===== src/rtl/def.sv =====
// Shared memory-request definitions used by the arbiter and its clients.
package def;

  localparam logic MEMREQ_READ  = 1'b0;
  localparam logic MEMREQ_WRITE = 1'b1;

  localparam int MEM_ADDR_W = 32;
  localparam int MEM_DATA_W = 32;

  typedef struct packed {
    logic                    mode;
    logic [MEM_ADDR_W-1:0]   addr;
    logic [MEM_DATA_W-1:0]   wdata;
    logic [MEM_DATA_W/8-1:0] wstrb;
  } mem_req_t;

  typedef enum logic {
    ARB_IDLE,
    ARB_WAIT
  } arb_state_e;

endpackage


===== src/rtl/mem_req_slot.sv =====
// One-deep request holding slot: captures a request and flags it pending
// until the arbiter issues it.
module mem_req_slot
  import def::*;
#(
  parameter int W = $bits(mem_req_t)
) (
  input  logic         clk,
  input  logic         rst,
  input  logic         set,
  input  logic         clear,
  input  logic [W-1:0] d,
  output logic         pending,
  output logic [W-1:0] q
);

  always_ff @(posedge clk or posedge rst) begin
    if (rst) begin
      pending <= 1'b0;
      q       <= '0;
    end else begin
      if (set) q <= d;
      // clear wins: a request granted in its arrival cycle never lingers
      if (clear)    pending <= 1'b0;
      else if (set) pending <= 1'b1;
    end
  end

endmodule


===== src/rtl/mem_arbiter.sv =====
// Two-port round-robin arbiter sharing the single-pulse memory request
// bus between the core path (port 0) and the virtio DMA engine (port 1).
module mem_arbiter
  import def::*;
#(
  parameter int ADDR_W = 32,
  parameter int DATA_W = 32
) (
  input  logic                clk,
  input  logic                rst,
  input  logic                m0_request_enable,
  input  logic                m0_mode,
  input  logic [ADDR_W-1:0]   m0_addr,
  input  logic [DATA_W-1:0]   m0_wdata,
  input  logic [DATA_W/8-1:0] m0_wstrb,
  output logic                m0_response_enable,
  output logic [DATA_W-1:0]   m0_data,
  input  logic                m1_request_enable,
  input  logic                m1_mode,
  input  logic [ADDR_W-1:0]   m1_addr,
  input  logic [DATA_W-1:0]   m1_wdata,
  input  logic [DATA_W/8-1:0] m1_wstrb,
  output logic                m1_response_enable,
  output logic [DATA_W-1:0]   m1_data,
  output logic                mem_request_enable,
  output logic                mem_mode,
  output logic [ADDR_W-1:0]   mem_addr,
  output logic [DATA_W-1:0]   mem_wdata,
  output logic [DATA_W/8-1:0] mem_wstrb,
  input  logic                mem_response_enable,
  input  logic [DATA_W-1:0]   mem_data,
  output logic                busy,
  output logic                owner,
  output logic                protocol_error
);

  localparam int S_W = 1 + ADDR_W + DATA_W + DATA_W / 8;

  arb_state_e state, state_nxt;

  logic [S_W-1:0] req_in [2];
  logic [S_W-1:0] slot_q [2];
  logic [S_W-1:0] grant_data;
  logic [1:0]     req_en, pend, outst, accept, cand, clr;
  logic           rsp_fire, arb_en, grant_any, grant_port, last_grant;

  assign req_in[0] = {m0_mode, m0_addr, m0_wdata, m0_wstrb};
  assign req_in[1] = {m1_mode, m1_addr, m1_wdata, m1_wstrb};
  assign req_en    = {m1_request_enable, m0_request_enable};

  assign busy     = (state == ARB_WAIT);
  assign rsp_fire = busy && mem_response_enable;
  assign arb_en   = !busy || rsp_fire;

  assign outst  = busy ? (owner ? 2'b10 : 2'b01) : 2'b00;
  assign accept = req_en & ~pend & ~outst;
  assign cand   = pend | accept;

  assign grant_any  = arb_en && (|cand);
  assign grant_port = (&cand) ? ~last_grant : cand[1];
  assign clr        = grant_any ? (grant_port ? 2'b10 : 2'b01) : 2'b00;

  // a request may be granted in the cycle it arrives, before the slot holds it
  assign grant_data = pend[grant_port] ? slot_q[grant_port]
                                       : req_in[grant_port];

  for (genvar i = 0; i < 2; i++) begin : g_slot
    mem_req_slot #(.W(S_W)) u_slot (
      .clk     (clk),
      .rst     (rst),
      .set     (accept[i]),
      .clear   (clr[i]),
      .d       (req_in[i]),
      .pending (pend[i]),
      .q       (slot_q[i])
    );
  end

  always_ff @(posedge clk or posedge rst) begin
    if (rst) state <= ARB_IDLE;
    else     state <= state_nxt;
  end

  always_comb begin
    state_nxt = state;
    unique case (state)
      ARB_IDLE: if (|cand) state_nxt = ARB_WAIT;
      ARB_WAIT: if (rsp_fire) state_nxt = (|cand) ? ARB_WAIT : ARB_IDLE;
      default:  state_nxt = ARB_IDLE;
    endcase
  end

  always_ff @(posedge clk or posedge rst) begin
    if (rst) begin
      mem_request_enable <= 1'b0;
      mem_mode           <= 1'b0;
      mem_addr           <= '0;
      mem_wdata          <= '0;
      mem_wstrb          <= '0;
      owner              <= 1'b0;
      last_grant         <= 1'b1;
      m0_response_enable <= 1'b0;
      m1_response_enable <= 1'b0;
      m0_data            <= '0;
      m1_data            <= '0;
      protocol_error     <= 1'b0;
    end else begin
      mem_request_enable <= grant_any;
      if (grant_any) begin
        {mem_mode, mem_addr, mem_wdata, mem_wstrb} <= grant_data;
        owner      <= grant_port;
        last_grant <= grant_port;
      end
      m0_response_enable <= rsp_fire && !owner;
      m1_response_enable <= rsp_fire && owner;
      if (rsp_fire && !owner) m0_data <= mem_data;
      if (rsp_fire && owner)  m1_data <= mem_data;
      if (|(req_en & ~accept)) protocol_error <= 1'b1;
    end
  end

endmodule

===== config.mk =====
export PLATFORM = ihp-sg13g2
export DESIGN_NAME = mem_arbiter
export DESIGN_NICKNAME = d
export VERILOG_FILES = /design/src/rtl/def.sv /design/src/rtl/mem_req_slot.sv /design/src/rtl/mem_arbiter.sv
export SDC_FILE = /design/constraint.sdc
export NUM_CORES = 1
export LEC_CHECK = 0
export BUFFER_PORTS_ARGS = -buffer_cell sg13g2_buf_4
export CELL_PAD_IN_SITES_DETAIL_PLACEMENT = 1
export CELL_PAD_IN_SITES_GLOBAL_PLACEMENT = 2
export CORE_UTILIZATION = 38
export CTS_CLUSTER_SIZE = 4
export DETAILED_ROUTE_END_ITERATION = 8
export GPL_TIMING_DRIVEN = 0
export PLACE_DENSITY = 0.9
export SYNTH_ARGS = -nofsm -noshare
export SYNTH_HDL_FRONTEND = slang
export SYNTH_SLANG_ARGS = --single-unit

===== constraint.sdc =====
create_clock -name clk -period 7.19 [get_ports clk]
set_clock_uncertainty 0.05 [all_clocks]
set_input_delay 1.0785 -clock clk [delete_from_list [all_inputs] [get_ports clk]]
set_output_delay 1.0785 -clock clk [all_outputs]
set_load 0.005 [all_outputs]

==> results.toml, run 1 <==
[global_route]
grt_remaining_overflow = 0
grt_pass1_wl_um = 114000
grt_max_degree = 17
grtUsageTotal_pct = 12.0
grt_pass1_vias = 13319
antenna_found_initial = 1

[sta]
setup_viol = 0
hold_slack_ns = 0.236
maxSlewViolCount = 0
worstMarginPinSlew_ns = 0.347
clock.fmax_mhz = 403
finalSetupTns_ns = 0
rsz0062_at_grt = "no"
finalCriticalPeriod_ns = 2.48
drv_fanout = 1
fin_crit_sh_pct = 34.5
slew_headroom_pct = 86.1
hold_viol = 0

[worst_setup_path]
endpoint_kind = "flip-flop"
reg2regPathDepth = 13
r2r_start = "g_slot[1].u_slot.pending$_DFFE_PP0P_"
r2r-end = "mem_wdata[11]$_DFFE_PP0P_"
critPathMaxFanout = 8
critPathSlowestCell = "buf_1"
rrSetupSlack_ns = 5.03
path_common_cell = "o21ai_1"
path_class = "in2reg"
crit_required_ns = 7.42
crit_path_max_incr_delay_ns = 0.22
cp.buffers_inverters = 8
cp_data_arrival_time_ns = 2.71
start_kind = "primary input"
path_cells = "buf_2 > inv_1 > o21ai_1 > buf_2 > o21ai_1 > nand2b_1 > buf_4 > buf_8 > buf_1 > buf_8 > buf_1 > o21ai_1"
cp_top_family = "buffers and inverters"

[pwr]
vdd_drop_max_v = 0.00335
leakage_nw = 2040
powerDensity_nw_per_um2 = 257

[finish]
antenna_cells = 0
layout-drive-gt1-share_pct = 25.3
syn_to_final_growth_pct = 40.3
layout_common_cells = "317 x buf_4, 280 x dfrbpq_1, 240 x buf_1"
finish.utilization_pct = 54.1
finalNetCount = 2009
final_common_cell = "buf_4"
final_cells = 1842

[routing]
antenna_left = 0
drc_errors = 0
vias_per_cell = 6.70
wl_metal3_um = 36000
drt_iter0_drc = 752
wl_um = 78900
firstDrtPassIters = 5
metal2_length_um = 40900
metal4_wirelength_um = 1980
vias = 12342
wl_per_cell_um = 42.8

[cts]
root_buffer = "buf_8"
cts_setup_buffers = 0
path_clk_slew_ns = 0.02
holdBufCountCts = 0
cts_inserted_buffers = 87
htree_num_levels = 4
clk_latency_ns = 0.41
numClockSinks = 280
clockBufferDepth = 3
cts-resized-gates = 0
cts_tree = "done"

[placement]
io_buffers = 312
gp_congestion = 0.542
place_hpwl_um = 60300
dp_cells = 1745

[logic_synthesis]
syn_area_per_cell_um2 = 19.7
ys_types = 28
synth_area_leaders = "dfrbpq_1 55%, mux2_1 15%, a22oi_1 5.9%"
yosys.area.top_type = "dfrbpq_1"
synth_seq_cells = 280
syn-num-nets = 1446
ys_seq_area_share_pct = 54.9
ys_warn_count = 1
synth_top_area_share_pct = 54.9
synth_cells = 1271
synth_area_um2 = 25000

[hold_path]
worstHoldStart = "mem_addr[29]$_DFFE_PP0P_"
min_to = "mem_addr[29]$_DFFE_PP0P_"
min_path_cells = 2
holdCritPathClass = "reg2reg"

[run_status]
status = "finished with violations"
failed_checks = "max-fanout violations"

[floorplan]
n_tap_cell = 0
die_w_um = 291
start_util_pct = 38.6
core-area_um2 = 64800
fp.dieH_um = 291
dieArea_um2 = 85000
ios = 314
row_count = 67

[run]
cap_violations = 0
[synth_stat cells]
cell type and instances:
nand2_2 1, nand3_1 1, and2_1 68, dfrbpq_1 280, a21oi_1 72, buf_1 78
nor3_1 1, inv_2 1, buf_2 44, nand2b_2 1, nor2_1 68, a21o_1 2
inv_1 7, o21ai_1 76, buf_4 5, nand2_1 3, nor2b_1 4, buf_8 4
and3_1 67, nand2b_1 75, nor4_1 67, a22oi_1 136, a221oi_1 1, nand3b_1 2
nor2b_2 1, nand4_1 1, mux2_1 204, or4_1 1
[metal layers]
layer | part of all wire, % | up-vias | global-route usage [%]
Metal1 | - | 6010 | -
Metal2 | 52 | 6088 | 29.4
Metal3 | 46 | 242 | 19.4
Metal4 | 2.5 | 2 | 0.211
Metal5 | 0.011 | - | 0
[worst max-delay path by stage]
stage / from / to / slack, ns / cells past startpoint
floorplan: rst / busy$_DFF_PP0_ / 1.13 / 1
global placement: rst / mem_wdata[3]$_DFFE_PP0P_ / -1.09 / 2
detailed placement: m1_request_enable / mem_wstrb[3]$_DFFE_PP0P_ / 4.29 / 12
CTS: m1_request_enable / mem_wstrb[3]$_DFFE_PP0P_ / 4.74 / 12
global route: m1_request_enable / mem_wstrb[2]$_DFFE_PP0P_ / 4.61 / 12
finish: m1_request_enable / mem_wstrb[3]$_DFFE_PP0P_ / 4.71 / 12
[logic make-up (layout without fill, tap and decap cells)]
family / count (synthesis) / count (layout) / synth area share (%)
mux: 204 / 204 / 14.8
buf+inv: 139 / 710 / 4.71
simple gates: 361 / 361 / 14.2
flops: 280 / 280 / 54.9
compound gates: 287 / 287 / 11.4
[metrics by stage]
step	area, um2	setup WS [ns]	power (mW)
after CTS	35100	4.74	9.01
after global placement	29500	-1.09	6.11
after floorplan	25000	1.13	5.02
after detailed placement	30700	4.29	6.30
final	35100	4.71	9.01
after global routing	35100	4.61	9.38
[worst reg2reg max path: cells and delay by family, from the launching register on]
| kind | cells | stage delay [ns] |
|---|---|---|
| buf+inv | 8 | 1.32 |
| compound gates | 3 | 0.25 |
| flops | 1 | 0.17 |
| simple gates | 2 | 0.24 |
[cell type report]
class	count	area (um2)
buffer	131	1130
clock buffer	97	4380
fill	3929	29700
inverter	8	45.4
multi-input combinational	852	10100
sequential	280	13700
timing repair buffer	474	5700
[flip-flops by register name, indices dropped and copies added (netlist names), 2 cells and up]
| signal | count |
|---|---|
| g_slot.u_slot.pending | 2 |
| g_slot.u_slot.q | 138 |
| m0_data | 32 |
| m1_data | 32 |
| mem_addr | 32 |
| mem_wdata | 32 |
| mem_wstrb | 4 |
[power breakdown]
part	total, mW	internal (mW)	switching, mW
clock network	2.65	1.94	0.706
registers	3.49	3.20	0.290
logic	2.86	1.44	1.43
(Power assumes the default switching activity.)
==> run 2, diff against run 1 <==
==> constraint.sdc (replaced) <==
create_clock -name clk -period 2.6 [get_ports clk]
set_clock_uncertainty 0.05 [all_clocks]
set_input_delay 0.39 -clock clk [delete_from_list [all_inputs] [get_ports clk]]
set_output_delay 0.39 -clock clk [all_outputs]
set_load 0.005 [all_outputs]
==> run 2 against run 1 <==
The flow still finishes with violations (max-fanout violations). Sequential power rose to 2.8 times the previous value. Critical endpoint is now mem_wdata[3]$_DFFE_PP0P_. Largest cell class unchanged. Combinational power rose to 2.8 times the previous value. Sequential share of layout area barely moved. Clock power rose to 2.8 times the previous value.
==> results.toml, run 2 (synthesized netlist as in run 1, its figures left out) <==
[worst_setup_path]
start_kind = "flip-flop"
rrSetupSlack_ns = 0.37
cp_data_arrival_time_ns = 2.44
endpoint_kind = "flip-flop"
path_cells = "buf_4 > buf_2 > buf_1 > nand2b_1 > buf_1 > buf_4 > buf_1 > buf_2 > buf_1 > nor4_1 > a21oi_1 > a22oi_1 > o21ai_1"
cp_top_family = "buffers and inverters"
reg2regPathDepth = 13
cp.buffers_inverters = 8
r2r-end = "mem_wdata[3]$_DFFE_PP0P_"
r2r_start = "g_slot[1].u_slot.pending$_DFFE_PP0P_"
crit_required_ns = 2.81
cp-endpoint = "mem_wdata[3]$_DFFE_PP0P_"
worst-path-stages = 13
critPathLaunch = "g_slot[1].u_slot.pending$_DFFE_PP0P_"
critPathMaxFanout = 8
critPathSlowestCell = "buf_1"
path_common_cell = "buf_1"
crit_path_max_incr_delay_ns = 0.28
path_class = "reg2reg"

[floorplan]
ios = 314
start_util_pct = 38.6
row_count = 67
n_tap_cell = 0
die_w_um = 291
core-area_um2 = 64800
dieArea_um2 = 85000
fp.dieH_um = 291

[finish]
syn_to_final_growth_pct = 40.4
final_common_cell = "buf_4"
fill_cells = 3907
finalNetCount = 2010
largest_reg_flops = 138
antenna_cells = 0
layout-drive-gt1-share_pct = 25.3
regMostFlops = "g_slot.u_slot.q"
finish.utilization_pct = 54.2
layout_common_cells = "317 x buf_4, 280 x dfrbpq_1, 241 x buf_1"

[cts]
numClockSinks = 280
clk_latency_ns = 0.40
path_clk_slew_ns = 0.02
cts_inserted_buffers = 87
htree_num_levels = 4
root_buffer = "buf_8"
cts-resized-gates = 0
holdBufCountCts = 0
cts_setup_buffers = 0
clockBufferDepth = 3
cts_tree = "done"

[sta]
slew_headroom_pct = 86.5
setup_viol = 0
hold_slack_ns = 0.130
finalCriticalPeriod_ns = 2.23
hold_viol = 0
drv_fanout = 1
rsz0062_at_grt = "no"
clock.fmax_mhz = 449
fin_crit_sh_pct = 85.8
maxSlewViolCount = 0
worstMarginPinSlew_ns = 0.338

[hold_path]
holdCritPathClass = "in2reg"
worstHoldStart = "mem_data[26]"
min_path_cells = 2

[pwr]
finalPower_mw = 25.0
leakage_nw = 2040
powerDensity_nw_per_um2 = 712
vdd_drop_max_v = 0.0101

[run]
cap_violations = 0

[routing]
drc_errors = 0
wl_metal3_um = 36300
metal2_length_um = 40500
vias = 12548
top_layer = "Metal5"
wl_per_cell_um = 43.4
vias_per_cell = 6.81
metal4_wirelength_um = 3150
firstDrtPassIters = 5
drt_iter0_drc = 912
wl_um = 79900
antenna_left = 0

[global_route]
antenna_found_initial = 0
grt_max_degree = 17
grt_remaining_overflow = 0
grt_pass1_vias = 13424
grtUsageTotal_pct = 12.2
grt_pass1_wl_um = 116000

[run_status]
status = "finished with violations"
failed_checks = "max-fanout violations"

[placement]
place_hpwl_um = 61100
io_buffers = 312
gp_congestion = 0.544
[run 2: changes by cell type in the layout (fill, tap and decap cells not counted)]
| cell | previous run | this run |
|---|---|---|
| inv_1 | 7 | 6 |
| inv_4 | 0 | 1 |
| buf_1 | 240 | 241 |
[run 2: layout make-up]
cell class                      count  area, um2  share of cell area (%)
Buffer                            131       1130                    3.23
Multi-Input combinational cell    852      10100                    28.8
Sequential cell                   280      13700                    39.1
Timing Repair Buffer              475       5710                    16.3
Clock buffer                       97       4380                    12.5
Inverter                            8       50.8                   0.145
[run 2: layer usage]
metal | vias to the layer above | track usage [%]
Metal1 | 6023 | -
Metal2 | 6156 | 29.7
Metal3 | 367 | 19.5
Metal4 | 2 | 0.518
Metal5 | - | 0
[run 2: per-stage QoR]
step           setup slack (ns)  TNS (ns)  cell area [um2]  std cells
3_3_place_gp            -0.0175    -0.291            29500       1583
5_1_grt                   0.233         0            35100       1843
2_1_floorplan             0.727         0            25000       1271
4_1_cts                   0.396         0            35100       1843
6_report                  0.370         0            35100       1843
3_5_place_dp              0.362         0            30700       1746
[run 2: worst register-to-register path: stages, from the launching register on]
cell      delay (ns)
dfrbpq_1        0.17
buf_4           0.09
buf_2           0.10
buf_1           0.28
nand2b_1        0.14
buf_1           0.14
buf_4           0.14
buf_1           0.22
buf_2           0.16
buf_1           0.18
nor4_1          0.11
a21oi_1         0.11
a22oi_1         0.10
o21ai_1         0.08
[run 2: worst min path at each step]
stage / end / slack [ns]
final: m1_data[26]$_DFFE_PP0P_ / 0.13
after global routing: g_slot[0].u_slot.q[13]$_DFFE_PP0P_ / 0.08
after CTS: g_slot[0].u_slot.q[13]$_DFFE_PP0P_ / 0.09
after detailed placement: mem_addr[29]$_DFFE_PP0P_ / 0.23
after global placement: mem_addr[30]$_DFFE_PP0P_ / 0.23
after floorplan: mem_addr[29]$_DFFE_PP0P_ / 0.22
[run 2: report_power, final]
group | internal [mW] | switching (mW) | total [mW]
registers | 8.86 | 0.817 | 9.68
clock network | 5.36 | 1.95 | 7.31
logic | 3.97 | 4.01 | 7.98
==> run 3, diff against run 2 <==
--- a/config.mk
+++ b/config.mk
@@ -13,6 +13,7 @@
 export DETAILED_ROUTE_END_ITERATION = 8
 export GPL_TIMING_DRIVEN = 0
 export PLACE_DENSITY = 0.9
+export REMOVE_ABC_BUFFERS = 1
 export SYNTH_ARGS = -nofsm -noshare
 export SYNTH_HDL_FRONTEND = slang
 export SYNTH_SLANG_ARGS = --single-unit
==> run 3 against run 2 <==
The flow still finishes with violations (max-fanout violations). Highest routed layer unchanged. Die area is the same. Critical endpoint is now mem_wdata[9]$_DFFE_PP0P_. Critical path type unchanged. Sequential cell count is the same. Critical path depth is the same. Maximum frequency shrank 8.2%. Cell count shrank 3.0%. Register-to-register slack lost 0.20 ns. Count of clock-buffer cells in the layout is the same. First-iteration DRC count grew 0.44%. Setup slack lost 0.20 ns. Global-route usage grew 0.44 points. Utilization shrank 0.77 points.
==> results.toml, run 3 (synthesized netlist as in run 1, its figures left out) <==
[run_status]
status = "finished with violations"
failed_checks = "max-fanout violations"

[global_route]
grt_remaining_overflow = 0
grt_max_degree = 17
grt_pass1_vias = 13424
antenna_found_initial = 0
grtUsageTotal_pct = 12.6
grt_pass1_wl_um = 119000

[worst_setup_path]
crit_path_max_incr_delay_ns = 0.24
path_cells = "buf_1 > buf_2 > buf_2 > nor3_1 > o21ai_1 > nand3_1 > buf_1 > buf_2 > nand2b_1 > buf_4 > buf_1 > buf_2 > o21ai_1"
cp_top_family = "buffers and inverters"
path_class = "reg2reg"
path_common_cell = "buf_2"
cp_data_arrival_time_ns = 2.66
start_kind = "flip-flop"
endpoint_kind = "flip-flop"
worst-path-stages = 13
critPathMaxFanout = 8
reg2regPathDepth = 13
crit_required_ns = 2.83
cp.buffers_inverters = 8
critPathSlowestCell = "dfrbpq_2"

[sta]
hold_viol = 0
slew_headroom_pct = 84.6
setup_viol = 0
worstMarginPinSlew_ns = 0.385
drv_fanout = 1
finalCriticalPeriod_ns = 2.43
maxSlewViolCount = 0
fin_crit_sh_pct = 93.5
rsz0062_at_grt = "no"
fin_ws_ns = 0.170
clock.fmax_mhz = 412
hold_slack_ns = 0.129
finalSetupTns_ns = 0

[floorplan]
n_tap_cell = 0
dieArea_um2 = 85000
core-area_um2 = 64800
start_util_pct = 38.6
row_count = 67
die_w_um = 291
ios = 314
fp.dieH_um = 291

[run]
cap_violations = 0

[cts]
path_clk_slew_ns = 0.02
htree_num_levels = 4
clockBufferDepth = 3
root_buffer = "buf_8"
numClockSinks = 280
cts_inserted_buffers = 87
cts_tree = "done"
clk_latency_ns = 0.41

[routing]
drc_errors = 0
vias_per_cell = 7.16
vias = 12790
antenna_left = 0
wl_per_cell_um = 46.3
wl_um = 82800
firstDrtPassIters = 5
drt_iter0_drc = 916

[placement]
dpl_cell_area_um2 = 30100
place_ws_ns = -0.611
place_hpwl_um = 61600
io_buffers = 313
gp_congestion = 0.534
dp_cells = 1688

[finish]
layout-drive-gt1-share_pct = 25.3
finalNetCount = 1954
fill_cells = 3928
final_cells = 1787
antenna_cells = 0
design_area_um2 = 34600
final_common_cell = "buf_4"
layout_common_cells = "316 x buf_4, 279 x dfrbpq_1, 204 x mux2_1"
finish.utilization_pct = 53.4
regMostFlops = "g_slot.u_slot.q"
largest_reg_flops = 138
syn_to_final_growth_pct = 38.4

[pwr]
vdd_drop_max_v = 0.00769
finalPower_mw = 24.9
powerDensity_nw_per_um2 = 721
leakage_nw = 2060

[hold_path]
min_path_cells = 2
holdCritPathClass = "in2reg"
## run 3: final cells by class
cell class	count	area, um2	area share [%]
inverters	8	45.4	0.131
flip-flops and latches	280	13700	39.7
clock buffers	97	4380	12.7
multi-input cells	852	10100	29.2
repair buffers	550	6350	18.3
## run 3: worst paths after layout
path	to	slack, ns	from
max	mem_wdata[9]$_DFFE_PP0P_	0.17	g_slot[0].u_slot.pending$_DFFE_PP0P_
min	m1_data[13]$_DFFE_PP0P_	0.13	mem_data[13]
max reg2reg	mem_wdata[9]$_DFFE_PP0P_	0.17	g_slot[0].u_slot.pending$_DFFE_PP0P_
min reg2reg	mem_addr[30]$_DFFE_PP0P_	0.24	mem_addr[30]$_DFFE_PP0P_
max in group asynchronous	m0_data[22]$_DFFE_PP0P_	1.00	rst
min in group asynchronous	g_slot[1].u_slot.q[7]$_DFFE_PP0P_	0.41	rst
## run 3: timing repair
item | CTS | global route
endpoints found under the hold margin | 0 | 0
setup buffers | 4 | 1
gates resized for setup | 24 | 14
hold buffers | 0 | 0
pin swaps | 1 | 1
endpoints found under the setup margin | 69 | 99
## run 3: report_power, final
| group | internal, mW | switching, mW |
|---|---|---|
| clock network | 5.37 | 1.95 |
| logic | 3.79 | 4.15 |
| registers | 8.86 | 0.810 |
## run 3: metal layers
metal   global-route usage (%)  up-vias  wire (um)
Metal1                       -     5901          -
Metal2                    32.2     6443      44500
Metal3                    18.9      442      34600
Metal4                   0.815        4       3630
Metal5                       0        -         30
